<file path="src/rtl/gpr_scoreboard_pkg.sv">
// -----------------------------------------------------------------------------
// gpr_scoreboard_pkg
// Shared types and constants for the GPR/CR/SPR hazard scoreboard.
//   NUM_GPR / GPR_IDX_W : general purpose register file size and index width
//   NUM_CR              : number of condition register fields tracked
//   DEF_CNT_W           : default width of the stall-cycle counter
//   reg_index_t         : GPR index type
//   sb_state_e          : scoreboard control state (run / drain)
//   SPR_* / NUM_SPR     : bit positions of CTR, LNK and XER in the SPR vector
// -----------------------------------------------------------------------------
package gpr_scoreboard_pkg;

  localparam int NUM_GPR   = 32;
  localparam int GPR_IDX_W = 5;
  localparam int NUM_CR    = 8;
  localparam int DEF_CNT_W = 32;

  typedef logic [GPR_IDX_W-1:0] reg_index_t;

  typedef enum logic {
    SB_RUN   = 1'b0,
    SB_DRAIN = 1'b1
  } sb_state_e;

  // Single-bit special purpose registers share one pending vector.
  localparam int SPR_CTR = 0;
  localparam int SPR_LNK = 1;
  localparam int SPR_XER = 2;
  localparam int NUM_SPR = 3;

  // Pack the three SPR flags into the SPR vector layout.
  function automatic logic [NUM_SPR-1:0] spr_vec(input logic ctr,
                                                 input logic lnk,
                                                 input logic xer);
    logic [NUM_SPR-1:0] v;
    v          = '0;
    v[SPR_CTR] = ctr;
    v[SPR_LNK] = lnk;
    v[SPR_XER] = xer;
    return v;
  endfunction

endpackage

</file>
<file path="src/rtl/gpr_scoreboard_pend_vec.sv">
// -----------------------------------------------------------------------------
// gpr_scoreboard_pend_vec
// Pending-bit vector. Bits are set by up to two indexed producers and/or a
// set mask, and cleared by up to two indexed writebacks and/or a clear mask.
// When a bit is set and cleared in the same cycle the set wins, so a new
// producer stays pending even if an older write to the same bit retires.
// Ports:
//   clk, rst_n                 : clock, asynchronous active-low reset
//   i_set_a_vld/idx, i_set_b_* : indexed set requests
//   i_clr_a_vld/idx, i_clr_b_* : indexed clear requests (equal indices = one clear)
//   i_set_mask, i_clr_mask     : mask-style set/clear (CR fields, SPRs)
//   o_pend                     : registered pending vector
// -----------------------------------------------------------------------------
module gpr_scoreboard_pend_vec #(
  parameter int WIDTH = 32,
  parameter int IDX_W = 5
) (
  input  logic             clk,
  input  logic             rst_n,
  input  logic             i_set_a_vld,
  input  logic [IDX_W-1:0] i_set_a_idx,
  input  logic             i_set_b_vld,
  input  logic [IDX_W-1:0] i_set_b_idx,
  input  logic             i_clr_a_vld,
  input  logic [IDX_W-1:0] i_clr_a_idx,
  input  logic             i_clr_b_vld,
  input  logic [IDX_W-1:0] i_clr_b_idx,
  input  logic [WIDTH-1:0] i_set_mask,
  input  logic [WIDTH-1:0] i_clr_mask,
  output logic [WIDTH-1:0] o_pend
);

  logic [WIDTH-1:0] w_set;
  logic [WIDTH-1:0] w_clr;
  logic [WIDTH-1:0] r_pend;

  // Per-bit decode of the indexed requests merged with the masks.
  generate
    for (genvar gi = 0; gi < WIDTH; gi++) begin : g_bit
      assign w_set[gi] = i_set_mask[gi]
                       | (i_set_a_vld && (i_set_a_idx == IDX_W'(gi)))
                       | (i_set_b_vld && (i_set_b_idx == IDX_W'(gi)));
      assign w_clr[gi] = i_clr_mask[gi]
                       | (i_clr_a_vld && (i_clr_a_idx == IDX_W'(gi)))
                       | (i_clr_b_vld && (i_clr_b_idx == IDX_W'(gi)));
    end
  endgenerate

  always_ff @(posedge clk or negedge rst_n) begin
    if (!rst_n) begin
      r_pend <= '0;
    end else begin
      // Clear first, then OR in the sets: set wins on collision.
      r_pend <= (r_pend & ~w_clr) | w_set;
    end
  end

  assign o_pend = r_pend;

endmodule

</file>
<file path="src/rtl/gpr_scoreboard.sv">
// -----------------------------------------------------------------------------
// gpr_scoreboard
// Data hazard controller between decode and operand fetch/issue. Tracks
// in-flight writes to GPRs, CR fields, CTR, LNK and XER; blocks issue on RAW
// and WAW conflicts; releases entries on ALU/memory writeback. Also provides a
// drain handshake and a saturating stall-cycle counter.
// Ports:
//   clk, reset (async, active low)
//   en                          : gate for issue inputs
//   issue_valid / issue_ready   : decode handshake (ready is combinational)
//   gpr_a/b/c, read_gpr_a/b/c   : GPR sources
//   gpr_dest_alu/mem, write_*   : GPR destinations
//   read_cr, write_cr           : CR field masks
//   read/write_ctr/lnk/xer      : SPR usage
//   wb_alu_*, wb_mem_*, wb_cr, wb_ctr/lnk/xer : writeback releases
//   drain_req / drain_ack       : drain handshake
//   busy                        : any resource pending
//   stall_cycles                : saturating count of stalled issue cycles
// -----------------------------------------------------------------------------
module gpr_scoreboard
  import gpr_scoreboard_pkg::*;
#(
  parameter int CNT_W = DEF_CNT_W
) (
  input  logic                 clk,
  input  logic                 reset,
  input  logic                 en,
  input  logic                 issue_valid,
  output logic                 issue_ready,
  input  logic [GPR_IDX_W-1:0] gpr_a,
  input  logic [GPR_IDX_W-1:0] gpr_b,
  input  logic [GPR_IDX_W-1:0] gpr_c,
  input  logic                 read_gpr_a,
  input  logic                 read_gpr_b,
  input  logic                 read_gpr_c,
  input  logic [GPR_IDX_W-1:0] gpr_dest_alu,
  input  logic [GPR_IDX_W-1:0] gpr_dest_mem,
  input  logic                 write_gpr_dest_alu,
  input  logic                 write_gpr_dest_mem,
  input  logic [NUM_CR-1:0]    read_cr,
  input  logic [NUM_CR-1:0]    write_cr,
  input  logic                 read_ctr,
  input  logic                 write_ctr,
  input  logic                 read_lnk,
  input  logic                 write_lnk,
  input  logic                 read_xer,
  input  logic                 write_xer,
  input  logic                 wb_alu_valid,
  input  logic [GPR_IDX_W-1:0] wb_alu_idx,
  input  logic                 wb_mem_valid,
  input  logic [GPR_IDX_W-1:0] wb_mem_idx,
  input  logic [NUM_CR-1:0]    wb_cr,
  input  logic                 wb_ctr,
  input  logic                 wb_lnk,
  input  logic                 wb_xer,
  input  logic                 drain_req,
  output logic                 drain_ack,
  output logic                 busy,
  output logic [CNT_W-1:0]     stall_cycles
);

  logic [NUM_GPR-1:0] w_gpr_pend;
  logic [NUM_CR-1:0]  w_cr_pend;
  logic [NUM_SPR-1:0] w_spr_pend;

  logic [NUM_SPR-1:0] w_spr_use;
  logic [NUM_SPR-1:0] w_spr_wr;
  logic [NUM_SPR-1:0] w_spr_wb;

  logic w_raw_gpr;
  logic w_waw_gpr;
  logic w_cr_haz;
  logic w_spr_haz;
  logic w_hazard;
  logic w_issue_fire;
  logic w_stall;
  logic w_wb_idle;

  sb_state_e        r_state;
  logic             r_drain_ack;
  logic [CNT_W-1:0] r_stall_cnt;

  // ---------------------------------------------------------------------------
  // Hazard detection against registered pending state only: a resource freed
  // by a writeback this cycle becomes usable on the next cycle.
  // ---------------------------------------------------------------------------
  assign w_spr_use = spr_vec(read_ctr | write_ctr,
                             read_lnk | write_lnk,
                             read_xer | write_xer);
  assign w_spr_wr  = spr_vec(write_ctr, write_lnk, write_xer);
  assign w_spr_wb  = spr_vec(wb_ctr, wb_lnk, wb_xer);

  assign w_raw_gpr = (read_gpr_a & w_gpr_pend[gpr_a])
                   | (read_gpr_b & w_gpr_pend[gpr_b])
                   | (read_gpr_c & w_gpr_pend[gpr_c]);
  assign w_waw_gpr = (write_gpr_dest_alu & w_gpr_pend[gpr_dest_alu])
                   | (write_gpr_dest_mem & w_gpr_pend[gpr_dest_mem]);
  assign w_cr_haz  = (|(read_cr & w_cr_pend)) | (|(write_cr & w_cr_pend));
  assign w_spr_haz = |(w_spr_use & w_spr_pend);
  assign w_hazard  = w_raw_gpr | w_waw_gpr | w_cr_haz | w_spr_haz;

  assign issue_ready  = en & (r_state == SB_RUN) & ~w_hazard;
  assign w_issue_fire = issue_valid & issue_ready;
  // Drain-blocked cycles count too, but only while an enabled request is present.
  assign w_stall      = issue_valid & en & ~issue_ready;

  // ---------------------------------------------------------------------------
  // Pending vectors. GPRs use the indexed ports; CR and SPRs use masks.
  // ---------------------------------------------------------------------------
  gpr_scoreboard_pend_vec #(
    .WIDTH (NUM_GPR),
    .IDX_W (GPR_IDX_W)
  ) u_gpr_pend (
    .clk         (clk),
    .rst_n       (reset),
    .i_set_a_vld (w_issue_fire & write_gpr_dest_alu),
    .i_set_a_idx (gpr_dest_alu),
    .i_set_b_vld (w_issue_fire & write_gpr_dest_mem),
    .i_set_b_idx (gpr_dest_mem),
    .i_clr_a_vld (wb_alu_valid),
    .i_clr_a_idx (wb_alu_idx),
    .i_clr_b_vld (wb_mem_valid),
    .i_clr_b_idx (wb_mem_idx),
    .i_set_mask  ('0),
    .i_clr_mask  ('0),
    .o_pend      (w_gpr_pend)
  );

  gpr_scoreboard_pend_vec #(
    .WIDTH (NUM_CR),
    .IDX_W ($clog2(NUM_CR))
  ) u_cr_pend (
    .clk         (clk),
    .rst_n       (reset),
    .i_set_a_vld (1'b0),
    .i_set_a_idx ('0),
    .i_set_b_vld (1'b0),
    .i_set_b_idx ('0),
    .i_clr_a_vld (1'b0),
    .i_clr_a_idx ('0),
    .i_clr_b_vld (1'b0),
    .i_clr_b_idx ('0),
    .i_set_mask  (w_issue_fire ? write_cr : '0),
    .i_clr_mask  (wb_cr),
    .o_pend      (w_cr_pend)
  );

  gpr_scoreboard_pend_vec #(
    .WIDTH (NUM_SPR),
    .IDX_W (2)
  ) u_spr_pend (
    .clk         (clk),
    .rst_n       (reset),
    .i_set_a_vld (1'b0),
    .i_set_a_idx ('0),
    .i_set_b_vld (1'b0),
    .i_set_b_idx ('0),
    .i_clr_a_vld (1'b0),
    .i_clr_a_idx ('0),
    .i_clr_b_vld (1'b0),
    .i_clr_b_idx ('0),
    .i_set_mask  (w_issue_fire ? w_spr_wr : '0),
    .i_clr_mask  (w_spr_wb),
    .o_pend      (w_spr_pend)
  );

  assign busy = (|w_gpr_pend) | (|w_cr_pend) | (|w_spr_pend);

  // ---------------------------------------------------------------------------
  // Drain FSM. drain_ack is registered, so it rises one cycle after busy
  // falls and drops on the same edge that returns the FSM to RUN.
  // ---------------------------------------------------------------------------
  always_ff @(posedge clk or negedge reset) begin
    if (!reset) begin
      r_state     <= SB_RUN;
      r_drain_ack <= 1'b0;
    end else begin
      case (r_state)
        SB_RUN: begin
          r_drain_ack <= 1'b0;
          if (drain_req) begin
            r_state <= SB_DRAIN;
          end
        end
        SB_DRAIN: begin
          if (!drain_req) begin
            r_state     <= SB_RUN;
            r_drain_ack <= 1'b0;
          end else begin
            r_drain_ack <= ~busy;
          end
        end
        default: begin
          r_state     <= SB_RUN;
          r_drain_ack <= 1'b0;
        end
      endcase
    end
  end

  assign drain_ack = r_drain_ack;

  // Saturating stall counter: holds at all-ones rather than wrapping.
  always_ff @(posedge clk or negedge reset) begin
    if (!reset) begin
      r_stall_cnt <= '0;
    end else if (w_stall && (r_stall_cnt != '1)) begin
      r_stall_cnt <= r_stall_cnt + CNT_W'(1);
    end
  end

  assign stall_cycles = r_stall_cnt;

  // ---------------------------------------------------------------------------
  // Simulation checks. A dual-destination collision is a decode bug (the RTL
  // still just sets the single bit). A writeback to an idle resource is
  // harmless but usually points at a stale or duplicated writeback.
  // ---------------------------------------------------------------------------
  assign w_wb_idle = (wb_alu_valid & ~w_gpr_pend[wb_alu_idx])
                   | (wb_mem_valid & ~w_gpr_pend[wb_mem_idx])
                   | (|(wb_cr & ~w_cr_pend))
                   | (|(w_spr_wb & ~w_spr_pend));

  a_dual_dest : assert property (@(posedge clk) disable iff (!reset)
      !(w_issue_fire && write_gpr_dest_alu && write_gpr_dest_mem &&
        (gpr_dest_alu == gpr_dest_mem)))
    else $error("gpr_scoreboard: ALU and MEM destinations name the same GPR");

  a_wb_idle : assert property (@(posedge clk) disable iff (!reset) !w_wb_idle)
    else $warning("gpr_scoreboard: writeback to a resource with no pending write");

endmodule

</file>
<file path="config.mk">
export PLATFORM = asap7
export DESIGN_NAME = gpr_scoreboard
export DESIGN_NICKNAME = d
export VERILOG_FILES = /design/src/rtl/gpr_scoreboard_pkg.sv /design/src/rtl/gpr_scoreboard_pend_vec.sv /design/src/rtl/gpr_scoreboard.sv
export SDC_FILE = /design/constraint.sdc
export NUM_CORES = 1
export LEC_CHECK = 0
export BUFFER_PORTS_ARGS = -buffer_cell BUFx2_ASAP7_75t_R
export CORE_MARGIN = 1
export CORE_UTILIZATION = 54
export CORNER = WC
export DETAILED_ROUTE_END_ITERATION = 10
export MAX_ROUTING_LAYER = M5
export PLACE_DENSITY = 0.8
export SYNTH_ARGS = -nofsm -noshare
export SYNTH_HDL_FRONTEND = slang
export SYNTH_HIERARCHICAL = 1
export SYNTH_MINIMUM_KEEP_SIZE = 0
export SYNTH_SLANG_ARGS = --single-unit
</file>
<file path="constraint.sdc">
# times in ps, capacitances in fF
create_clock -name clk -period 670 [get_ports clk]
set_input_delay 67 -clock clk [delete_from_list [all_inputs] [get_ports clk]]
set_output_delay 67 -clock clk [all_outputs]
set_load 1 [all_outputs]
</file>
## Yosys cells after proc, flatten, opt, wreduce, memory -nomap -nowiden

Index checks and enable logic that the tools add are counted.

| cells by class | value |
|---|---|
| add/sub/neg operators | 1 |
| reduce and logical (&&, ||, !) cells | 139 |
| equality and inequality tests | 125 |
| multiplexer cells | 15 |
| $lt $le $gt $ge | 5 |
| bitwise operators | 104 |
| divide/modulo/power cells | 0 |
| $mul | 0 |
| shifts and indexed selects | 0 |

Operators by type and width:

| operator | count |
|---|---|
| $eq 5x5->1 const B | 64 |
| $eq 5x4->1 const B | 32 |
| $logic_and 1x1->1 | 129 |
| $eq 5x3->1 const B | 16 |
| $or 1x1->1 | 76 |
| $eq 5x2->1 const B | 8 |
| $add 32x1->32 const B | 1 |
| $and 32x32->32 | 1 |
| $ne 32x32->1 const B | 1 |
| $not 32->32 | 1 |
| $or 32x32->32 | 1 |
| $reduce_or 32->1 | 1 |
| $lt 5x6->1 const B | 5 |
| $bmux 1 s5 | 5 |
| $and 8x8->8 | 3 |
| $reduce_or 8->1 | 3 |
| $eq 5x1->1 const B | 4 |
| $logic_not 5->1 | 4 |
| $and 1x1->1 | 12 |
| $mux 8 | 1 |
| $not 8->8 | 1 |
| $or 8x8->8 | 1 |
| $mux 1 | 7 |
| $and 3x3->3 | 2 |
| 6 further kinds | 10 |

| word-level totals | value |
|---|---|
| output and inout port bits | 35 |
| bits in writable memories | 0 |
| register bits after elaboration | 77 |
| bits in read-only memories | 0 |
| word-level logic and storage cells | 395 |
| bits of input ports | 80 |
| latch bits | 0 |
| memories kept | 0 |

## Longest topological paths before layout

Gate-level depths: netlist (run 1).

| logic depth | value |
|---|---|
| depth after elaboration | 15 |
| mapped depth | 14 |
| gate-level depth less buffers | 13 |

## Hierarchy

The synthesis (run 1) kept the hierarchy.

By module, submodules not included:

| module | area each (µm²) | instances | cells an instance | sequential area each (µm²) |
|---|---|---|---|---|
| gpr_scoreboard | 59.574 | 1 | 526 | 12.889 |
| gpr_scoreboard_pend_vec at u_gpr_pend | 37.252 | 1 | 303 | 12.131 |
| gpr_scoreboard_pend_vec at u_cr_pend | 9.142 | 1 | 83 | 3.033 |
| gpr_scoreboard_pend_vec at u_spr_pend | 3.616 | 1 | 29 | 1.137 |

## Worst setup path before layout (run 1)

OpenSTA, ideal clock, no wires.

| timing path | value |
|---|---|
| path kind | flip-flop to flip-flop |
| from | reg r_stall_cnt[0], in the netlist stall_cycles[0] |
| to | reg r_stall_cnt[1], in the netlist stall_cycles[1] |
| buffers on the path | 3 |
| arrival | 675.7 ps |
| path slack | -43.4 ps |
| data required time | 632.3 ps |
| stages on the path, launching flop included | 12 |
| period minus slack after synthesis | 713.4 ps |
| setup time | 37.7 ps |
| cell sequence | DFFASRHQNx1 -> OR5x2 -> OR5x1 -> BUFx6f -> OR4x2 -> OR2x6 -> OR4x1 -> NAND3x1 -> BUFx6f -> BUFx12f -> OR3x1 -> XNOR2x1 |

| on the way | value |
|---|---|
| cells in the longest elaborated chain, start to end | 2 |
| elaborated cells on any way between the ends | 3 |
| those cells by class | add/sub: 1; eq/ne: 1; reduce/logical: 1 |

Ends and longest elaborated chain:

| element | RTL line | source |
|---|---|---|
| start: declaration | gpr_scoreboard.sv:81 | `logic [CNT_W-1:0] r_stall_cnt;` |
| start signal: assignment | gpr_scoreboard.sv:208 | `r_stall_cnt <= r_stall_cnt + CNT_W'(1);` |
| branches (longest 2 deep; another with $add 32x1->32) | -- |  |

Parallel ways; which one is timed is not known.
A chain may end at the register's enable or synchronous reset.

## Worst setup path in the final report (run 1)

| timing path | value |
|---|---|
| from | reg u_gpr_pend.r_pend[11], in the netlist u_gpr_pend/o_pend[11] |
| to | out issue_ready |

| on the way | value |
|---|---|
| cells in the longest elaborated chain, start to end | 10 |
| elaborated cells on any way between the ends | 23 |
| those cells by class | mux: 10; bitwise: 13 |

Ends and longest elaborated chain:

| element | RTL line | source |
|---|---|---|
| start: declaration | gpr_scoreboard_pend_vec.sv:35 | `logic [WIDTH-1:0] r_pend;` |
| start signal: assignment | gpr_scoreboard_pend_vec.sv:54 | `r_pend <= (r_pend & ~w_clr) \| w_set;` |
| $bmux 1 s5 (on tied branches) | gpr_scoreboard.sv:93, gpr_scoreboard.sv:94 |  |
| $mux 1 (on tied branches) | gpr_scoreboard.sv:93, gpr_scoreboard.sv:94 |  |
| $and 1x1->1 (on tied branches) | gpr_scoreboard.sv:93, gpr_scoreboard.sv:94 |  |
| $or 1x1->1 | gpr_scoreboard.sv:94 | `\| (read_gpr_b & w_gpr_pend[gpr_b])` |
| $or 1x1->1 | gpr_scoreboard.sv:95 | `\| (read_gpr_c & w_gpr_pend[gpr_c]);` |
| $or 1x1->1 (*) (3 in series) | gpr_scoreboard.sv:100 | `assign w_hazard = w_raw_gpr \| w_waw_gpr \| w_cr_haz \| w_spr_haz;` |
| $not 1->1 (*) | gpr_scoreboard.sv:102 | `assign issue_ready = en & (r_state == SB_RUN) & ~w_hazard;` |
| $and 1x1->1 (*) | gpr_scoreboard.sv:102 |  |
| end: declaration | gpr_scoreboard.sv:29 | `output logic issue_ready,` |

Mark *: on every way between the ends. The rest lies on a longest branch, timed or not. The select of a mux whose other input is x is not followed.

==> results.ini, run 1 <==
[worst_setup_path]
cp.required_ps=603
reg2reg_depth=13
worstSetupEndpointType=output pin
arrival_ps=621
startpoint_type=flop
reg2reg_slack_ps=-16
path_max_fanout=6
rr_endpoint=u_gpr_pend/o_pend[24]
regToRegStartpoint=u_gpr_pend/o_pend[11]
critical_path_class=flop to output pin

[cts]
clkSinkCount=77
h-tree-depth=3
cts_buffers=9
cts_tree=built
clk_pin_slew_ps=42
clk_latency_ps=97
cts_root_buf=BUFx4
cts_buffer_depth=2

[die]
num_rows=52
io_pins=115
die_x_um=16.25
die_height_um=16.25
initial_core_util=0.5496
die_area_um2=263.9
core_area_um2=199.4

[placement]
post-place-cells=1443
place_area_um2=134.7
io_buffers=114
gp_congestion=0.7734
pre_cts_ws_ps=-20.06
place_hpwl_um=2318

[sta]
totalNegativeSetupSlack_ps=-337.8
grt_setup_unrepaired=true
hold_slack_ps=3.277
post-route-min-period_ps=688.2
tightest_slew_ps=260.4
skew_ps=7.761
slew_violations=0
clock.fmax_ghz=1.453
timing.final.ws_setup_ps=-18.17
slew_headroom=0.1864
finalSetupViolations=32
fin_crit_sh=1.027
final_hold_viol_count=0

[global_route]
grt_use_m3=0.2715
use_m2=0.3123
track_usage=0.1717
overflow=0
grt-busiest-layer=M2
grt_pass1_wl_um=4490
grt_max_degree=53
grt_pass1_vias=9136
use_m4=0.02465

[layout]
post-route-util=0.7031
final_nets=1456
layout-drive-gt1-share=0.3425
antenna_cells=0
stdcell_area_um2=140.2
area_delta_synth_final_pct=27.94
instances_no_fill=1485

[synth]
synthDistinctLibCells=44
ys_ff_latch=77
synth_cells=941
synth.area.top_cells=DFFASRHQNx1, OA211x2, NAND2x1
synth_ff_type=DFFASRHQNx1
mappedNetlistArea_um2=109.6
yosysTopAreaCellShare=0.2664
syn_avg_cell_area_um2=0.1165
yosys_warnings=35
yosysTopAreaCell=DFFASRHQNx1
async_flop_share=1.000
yosysSeqAreaShare=0.2664

[detailed_routing]
postRouteAntennaNets=0
wl_um=2984
vias_per_cell=7.152
wl_per_cell_um=2.009
drt_first_pass_iters=6
drc_errors=0
drt_iter0_drc=380
vias=10621

[pwr]
power_frac_clock=0.245
finalPower_uw=298.9
peakVddDrop_v=0.001116
p_per_area_nw_per_um2=2132
power_switching_uw=114.1
netSwitchingFraction=0.3816
combinationalPowerShare=0.425
p_int_uw=183.4
seqPwrFrac=0.331
p_leak_nw=1405

[run_status]
status=complete, but fails checks
violations=setup timing

[hold_path]
hp-class=primary input to asynchronous set/reset pin

[run]
max_cap_violations=0

cell usage in the layout (no fill, tap or decap), types with 29 or more instances in the layout:
cell type and count:
TIEHIx1 77, BUFx2 196, DFFASRHQNx1 77, TIELOx1 176, OA211x2 98, OR4x1 58, NOR2x1 46, INVx1 146
AND3x1 29, AND4x1 41, OR3x1 75, NAND2x1 86
worst max-delay path: stages, from the launching register on:
cell and delay [ps]:
DFFASRHQNx1 106, INVx2 36, BUFx3 35, NAND2x1 12, OA211x2 53, OR3x1 46
AO21x1 31, AND5x1 33, OA33x2 60, AND5x2 53, BUFx6f 33, BUFx6f 26
area by class of cell:
class                           instances  area (µm²)
Fill cell                            1111       59.19
Tie cell                              253       11.07
Clock buffer                           11       1.298
Multi-Input combinational cell        636       68.38
Timing Repair Buffer                  233       18.78
Clock inverter                          5      0.8894
Tap cell                              104       3.033
Sequential cell                        77       29.19
Inverter                              166       7.567
layer usage:
metal  part of all wire  wire, µm
M2                 0.34      1000
M3                 0.49      1460
M4                 0.14       431
M6                    0         0
M7                    0         0
M5                0.030        91
repair_timing:
item | CTS | global route
resized for setup | 23 | 19
setup buffers | 7 | 14
pin swaps | 1 | 24
cloned | 0 | 2
hold buffers | 2 | 1
setup endpoints to repair | 55 | 52
hold endpoints to repair | 2 | 1
how the worst max path moves through the flow:
stage	startpoint	end	slack [ps]	cells after the start
6_report	u_gpr_pend/o_pend[11]	issue_ready	-18	11
5_1_grt	u_gpr_pend/o_pend[10]	issue_ready	-31	11
4_1_cts	u_gpr_pend/o_pend[11]	issue_ready	-18	10
3_5_place_dp	u_gpr_pend/o_pend[30]	stall_cycles[21]	-20	13
3_3_place_gp	u_gpr_pend/o_pend[30]	stall_cycles[21]	-18	13
2_1_floorplan	stall_cycles[0]	stall_cycles[1]	-43	11
power groups by stage:
stage	logic [mW]	clock network, mW	registers, mW
3_5_place_dp	0.121	0	0.101
5_1_grt	0.132	0.0761	0.0994
4_1_cts	0.123	0.0731	0.0987
3_3_place_gp	0.121	0	0.101
6_report	0.127	0.0731	0.0989
2_1_floorplan	0.0831	0	0.102
sequential cells by signal, summed over array words and instances (netlist names):
name               count
r_state                1
u_spr_pend/o_pend      3
drain_ack              1
u_cr_pend/o_pend       8
stall_cycles          32
u_gpr_pend/o_pend     32
Yosys cell counts, types with 9 or more instances:
cell type,count
OR4x2,11
INVx1,164
AND4x1,42
AO221x1,9
AO21x1,20
AND2x2,12
OA33x2,10
DFFASRHQNx1,77
BUFx2,47
OR3x1,75
OR5x1,20
OR4x1,58
AO33x2,13
XNOR2x2,20
NAND2x1,87
AND3x1,29
AND5x1,9
NOR2x1,46
OA211x2,98
OR2x2,10
OAI21x1,12
AO32x1,14
cells by family (layout without fill, tap and decap cells):
family	after synthesis	after routing	synth area share
AO/OA/AOI/OAI	196	196	0.2179
XOR/XNOR	28	28	0.04204
buffers and inverters	223	415	0.1111
flip-flops	77	77	0.2664
other	5	253	0.001996
AND/OR/NAND/NOR	412	412	0.3606
Note: power is estimated with default switching activity, not from simulation.
==> inputs of run 2 (changes only) <==
- TNS_END_PERCENT: default -> 5
==> results.ini, run 2 (synthesis gave the netlist of run 1 again) <==
[worst_setup_path]
regToRegStartpoint=u_gpr_pend/o_pend[30]
reg2reg_depth=12  ; -1
worstSetupEndpointType=output pin
cp.required_ps=603  ; about the same
path_max_fanout=4  ; -2
arrival_ps=616  ; -5 ps
reg2reg_slack_ps=-7  ; +9 ps
crit_start=u_gpr_pend/o_pend[9]
critical_path_class=flop to output pin
startpoint_type=flop
rr_endpoint=stall_cycles[15]
crit_end=issue_ready

[pwr]
finalPower_uw=296.6  ; -0.76%
seqPwrFrac=0.333  ; +0.002
power_switching_uw=118.5  ; +3.9%
p_per_area_nw_per_um2=2137  ; +0.23%
peakVddDrop_v=0.001014  ; -9.2%
netSwitchingFraction=0.3995  ; +0.01787
power_frac_clock=0.241  ; -0.004
p_int_uw=176.8  ; -3.6%
combinationalPowerShare=0.426  ; about the same
p_leak_nw=1360  ; -3.2%

[layout]
final_common_cell=BUFx2
multi_input_area_um2=68.34  ; about the same
stdcell_area_um2=138.8  ; -0.99%
final_cell_mix=BUFx2, TIELOx1, INVx1, OA211x2, NAND2x1
post-route-util=0.6962  ; -0.006947
layout-drive-gt1-share=0.3336  ; -0.008928
instances_no_fill=1468  ; -1.1%
area_delta_synth_final_pct=26.68
antenna_cells=0  ; unchanged
fillCellCount=1204  ; +8.4%
final-seq-area_um2=29.19  ; unchanged
final_nets=1439  ; -1.2%

[detailed_routing]
drt_iter0_drc=362  ; -4.7%
vias=10593  ; -0.26%
postRouteAntennaNets=0  ; unchanged
drt_first_pass_iters=4  ; -2
drc_errors=0  ; unchanged
wl_per_cell_um=2.037  ; +1.4%
wl_um=2990  ; +0.20%
vias_per_cell=7.216  ; +0.89%

[sta]
finalSetupViolations=12  ; -63%
fin_crit_sh=1.019  ; -0.008091
slew_violations=0  ; unchanged
skew_ps=8.941  ; +1.180 ps
clock.fmax_ghz=1.465  ; +0.79%
tightest_slew_ps=231.1  ; -29.22 ps
hold_slack_ps=3.634  ; +0.3572 ps
slew_headroom=0.2777  ; +0.09131
grt_setup_unrepaired=true
final_hold_viol_count=0  ; unchanged
post-route-min-period_ps=682.7  ; -5.421 ps
totalNegativeSetupSlack_ps=-51.29  ; +286.5 ps
timing.final.ws_setup_ps=-12.75  ; +5.421 ps

[cts]
clk_latency_ps=97  ; about the same
cts_buffers=9  ; unchanged
clk_pin_slew_ps=47  ; +5 ps
cts_buffer_depth=2  ; unchanged
cts_tree=built
clkSinkCount=77  ; unchanged
h-tree-depth=3  ; unchanged
cts_root_buf=BUFx4

[global_route]
grt_pass1_wl_um=4595  ; +2.3%
overflow=0  ; unchanged
grt_max_degree=48  ; -9.4%
track_usage=0.1754  ; +0.003679
grt_pass1_vias=9410  ; +3.0%

[placement]
place_area_um2=135.1  ; +0.24%
place_hpwl_um=2367  ; +2.1%
gp_congestion=0.7699  ; -0.45%
post-place-cells=1444  ; +0.069%
pre_cts_ws_ps=-18.10  ; +1.957 ps
io_buffers=114  ; unchanged

[die]
core_area_um2=199.4  ; unchanged
die_x_um=16.25  ; unchanged
io_pins=115  ; unchanged
num_rows=52  ; unchanged
die_area_um2=263.9  ; unchanged
initial_core_util=0.5496  ; unchanged
die_height_um=16.25  ; unchanged

[run]
max_cap_violations=0  ; unchanged

[hold_path]
hp-class=primary input to asynchronous set/reset pin

[run_status]
violations=setup timing
status=complete, but fails checks

## run 2: power groups by stage
| stage | clock network (mW) | registers (mW) | logic, mW |
|---|---|---|---|
| after global routing | 0.0754 | 0.0991 | 0.132 |
| after CTS | 0.0721 | 0.0986 | 0.124 |
| final | 0.0716 | 0.0987 | 0.126 |
| after floorplan | 0 | 0.102 | 0.0831 |
| after detailed placement | 0 | 0.101 | 0.122 |
| after global placement | 0 | 0.101 | 0.122 |
## run 2: final cells by class
| type | instances | area share |
|---|---|---|
| clock buffers | 9 | 0.006617 |
| clock inverters | 7 | 0.01008 |
| inverters | 166 | 0.05430 |
| multi-input cells | 636 | 0.4923 |
| flip-flops and latches | 77 | 0.2103 |
| well taps | 104 | 0.02185 |
| tie cells | 253 | 0.07972 |
| repair buffers | 216 | 0.1249 |
## run 2: worst min path at each step
stage	from	end	slack, ps	cells past startpoint
floorplan	reset	drain_ack	39	0
global placement	drain_req	r_state	80	1
detailed placement	drain_req	r_state	79	1
CTS	wb_cr[6]	u_cr_pend/o_pend[6]	0.1	3
global route	wb_cr[5]	u_cr_pend/o_pend[5]	0.9	3
finish	reset	stall_cycles[9]	4	1
## run 2: timing repair
item,CTS,global route
endpoints found under the hold margin,2,1
cloned,0,0
resized for setup,24,5
setup endpoints to repair,49,59
pin swaps,10,7
hold buffers,2,1
setup buffers,3,2
## run 2: per-layer routing
layer / vias to the layer above / GRT usage / share of wire / routed length (µm)
M1: 4019 / - / - / -
M2: 5516 / 0.3180 / 0.33 / 988
M3: 943 / 0.2711 / 0.48 / 1447
M4: 115 / 0.02913 / 0.15 / 444
M5: 0 / 0.03739 / 0.037 / 110
M6: 0 / - / 0 / 0
M7: - / - / 0 / 0
## run 2: worst max-delay path, stage by stage (launching register included)
cell and delay [ps]:
DFFASRHQNx1 103, INVx1 27, INVx1 33, OA211x2 60, OR3x1 46, OA21x2 27, OA21x2 36, AND3x1 24
OA33x2 62, AND5x2 43, BUFx6f 30, BUFx6f 24
==> inputs of run 3 (changes only) <==
--- a/config.mk
+++ b/config.mk
@@ -7,5 +7,4 @@
 export LEC_CHECK = 0
 export BUFFER_PORTS_ARGS = -buffer_cell BUFx2_ASAP7_75t_R
-export CORE_MARGIN = 1
 export CORE_UTILIZATION = 54
 export CORNER = WC
@@ -13,4 +12,5 @@
 export MAX_ROUTING_LAYER = M5
 export PLACE_DENSITY = 0.8
+export REMOVE_ABC_BUFFERS = 1
 export SYNTH_ARGS = -nofsm -noshare
 export SYNTH_HDL_FRONTEND = slang
==> constraint.sdc (replaced) <==
# times in ps, capacitances in fF
create_clock -name clk -period 670 [get_ports clk]
set_input_delay 134 -clock clk [delete_from_list [all_inputs] [get_ports clk]]
set_output_delay 134 -clock clk [all_outputs]
set_load 1 [all_outputs]
==> results.ini, run 3 (synthesis gave the netlist of run 1 again) <==
[run_status]
status=complete, but fails checks
violations=setup timing

[cts]
clk_pin_slew_ps=45  ; about the same
cts_tree=built
clk_latency_ps=100  ; +2 ps
cts_buffers=9  ; unchanged
h-tree-depth=3  ; unchanged
clkSinkCount=77  ; unchanged
cts_buffer_depth=2  ; unchanged
cts_hold_buf=0  ; -2
cts_root_buf=BUFx4

[global_route]
grt_pass1_vias=9435  ; +0.27%
grt_max_degree=53  ; +10%
overflow=0  ; unchanged
track_usage=0.1787  ; +0.003297
grt_pass1_wl_um=4668  ; +1.6%

[pwr]
peakVddDrop_v=0.001154  ; +14%
finalPower_uw=304.2  ; +2.5%
p_per_area_nw_per_um2=2137  ; about the same
p_leak_nw=1417  ; +4.2%

[sta]
fin_crit_sh=1.120  ; +0.1010
final_hold_viol_count=0  ; unchanged
tightest_slew_ps=254.1  ; +22.91 ps
finalSetupViolations=38  ; +26
totalNegativeSetupSlack_ps=-679.9  ; -628.6 ps
grt_setup_unrepaired=true
slew_headroom=0.2061  ; -0.07161
slew_violations=0  ; unchanged
skew_ps=9.914  ; +0.9729 ps
timing.final.ws_setup_ps=-80.44  ; -67.69 ps
post-route-min-period_ps=750.4  ; +67.69 ps
clock.fmax_ghz=1.333  ; -9.0%

[worst_setup_path]
startpoint_type=flop
path_max_fanout=3  ; -1
slowest_delay_ps=105  ; +2 ps
arrival_ps=616  ; about the same
crit_slowest_cell=DFFASRHQNx1
path_cells=INVx1 > INVx2 > BUFx2 > OA211x2 > OR4x1 > AND4x1 > OR4x1 > AND5x2 > BUFx6f > BUFx6f
worstSetupEndpointType=output pin
cp.required_ps=536  ; -67 ps
critical_path_class=flop to output pin

[detailed_routing]
drt_iter0_drc=438  ; +21%
postRouteAntennaNets=0  ; unchanged
wl_per_cell_um=2.013  ; -1.2%
drt_first_pass_iters=4  ; unchanged
vias_per_cell=7.139  ; -1.1%
wl_um=3025  ; +1.2%
vias=10730  ; +1.3%
drc_errors=0  ; unchanged

[placement]
pre_cts_ws_ps=-71.20  ; -53.10 ps
io_buffers=114  ; unchanged
gp_congestion=0.7365  ; -4.3%
place_hpwl_um=2375  ; +0.34%

[die]
die_height_um=16.25  ; unchanged
num_rows=52  ; unchanged
initial_core_util=0.5496  ; unchanged
die_x_um=16.25  ; unchanged
io_pins=115  ; unchanged
die_area_um2=263.9  ; unchanged
core_area_um2=199.4  ; unchanged

[layout]
final-seq-area_um2=29.19  ; unchanged
final_common_cell=BUFx2
final_cell_mix=BUFx2, TIELOx1, INVx1, OA211x2, NAND2x1
post-route-util=0.7138  ; +0.01762
fillCellCount=1131  ; -6.1%
final_nets=1474  ; +2.4%
layout-drive-gt1-share=0.3595  ; +0.02596
area_delta_synth_final_pct=29.88
antenna_cells=0  ; unchanged
multi_input_area_um2=68.35  ; about the same

[run]
max_cap_violations=0  ; unchanged

[hold_path]
hp-class=primary input to flop

-- run 3: worst max-delay path: cells and delay by family, from the launching register on --
| kind | cells | cell delay, ps |
|---|---|---|
| flip-flops | 1 | 105 |
| AO/OA/AOI/OAI | 1 | 49 |
| buffers and inverters | 5 | 146 |
| AND/OR/NAND/NOR | 4 | 217 |
-- run 3: metrics by stage --
step | std cells | cell area (µm²) | hold slack [ps]
after floorplan | 1132 | 115.5 | 82.00
after global placement | 1475 | 137.6 | 89.02
after detailed placement | 1475 | 137.6 | 89.19
after CTS | 1500 | 141.9 | 31.27
after global routing | 1503 | 142.3 | 24.57
final | 1503 | 142.3 | 33.71
-- run 3: what timing repair did --
item                       CTS  global route
setup endpoints to repair   53            56
setup buffers                9             3
pin swaps                   15            10
hold endpoints to repair     0             0
resized for setup           37             7
-- run 3: layout make-up --
cell class              instances  share of cell area
well taps                     104             0.02131
repair buffers                251              0.1423
clock inverters                 7             0.01352
tie cells                     253             0.07775
clock buffers                   9            0.006454
multi-input cells             636              0.4802
flip-flops and latches         77              0.2051
inverters                     166             0.05337
-- run 3: routing by layer --
metal	vias to the layer above	routed length (µm)	track usage
M2	5510	1005	0.3259
M6	0	0	-
M5	0	107	0.03506
M1	4086	-	-
M3	990	1470	0.2775
M7	-	0	-
M4	144	442	0.02884
-- run 3: path summary, 6_finish.rpt --
| path | cells after the start | endpoint | slack, ps | startpoint |
|---|---|---|---|---|
| setup / recovery | 10 | issue_ready | -80 | u_gpr_pend/o_pend[8] |
| hold / removal | 1 | r_state | 34 | drain_req |
| hold reg to reg | 1 | stall_cycles[31] | 90 | stall_cycles[31] |
| max in group asynchronous | 2 | stall_cycles[22] | 411 | reset |
| setup reg to reg | 13 | u_gpr_pend/o_pend[31] | -29 | u_gpr_pend/o_pend[8] |
| min in group asynchronous | 1 | stall_cycles[17] | 73 | reset |
-- run 3: report_power, final --
group | internal, mW | total, mW | leakage (nW) | switching (mW)
Clock | 0.0265 | 0.0752 | 30.7 | 0.0486
Combinational | 0.0618 | 0.130 | 1200 | 0.0674
Sequential | 0.0924 | 0.0986 | 181 | 0.00595
Total | 0.181 | 0.304 | 1420 | 0.122
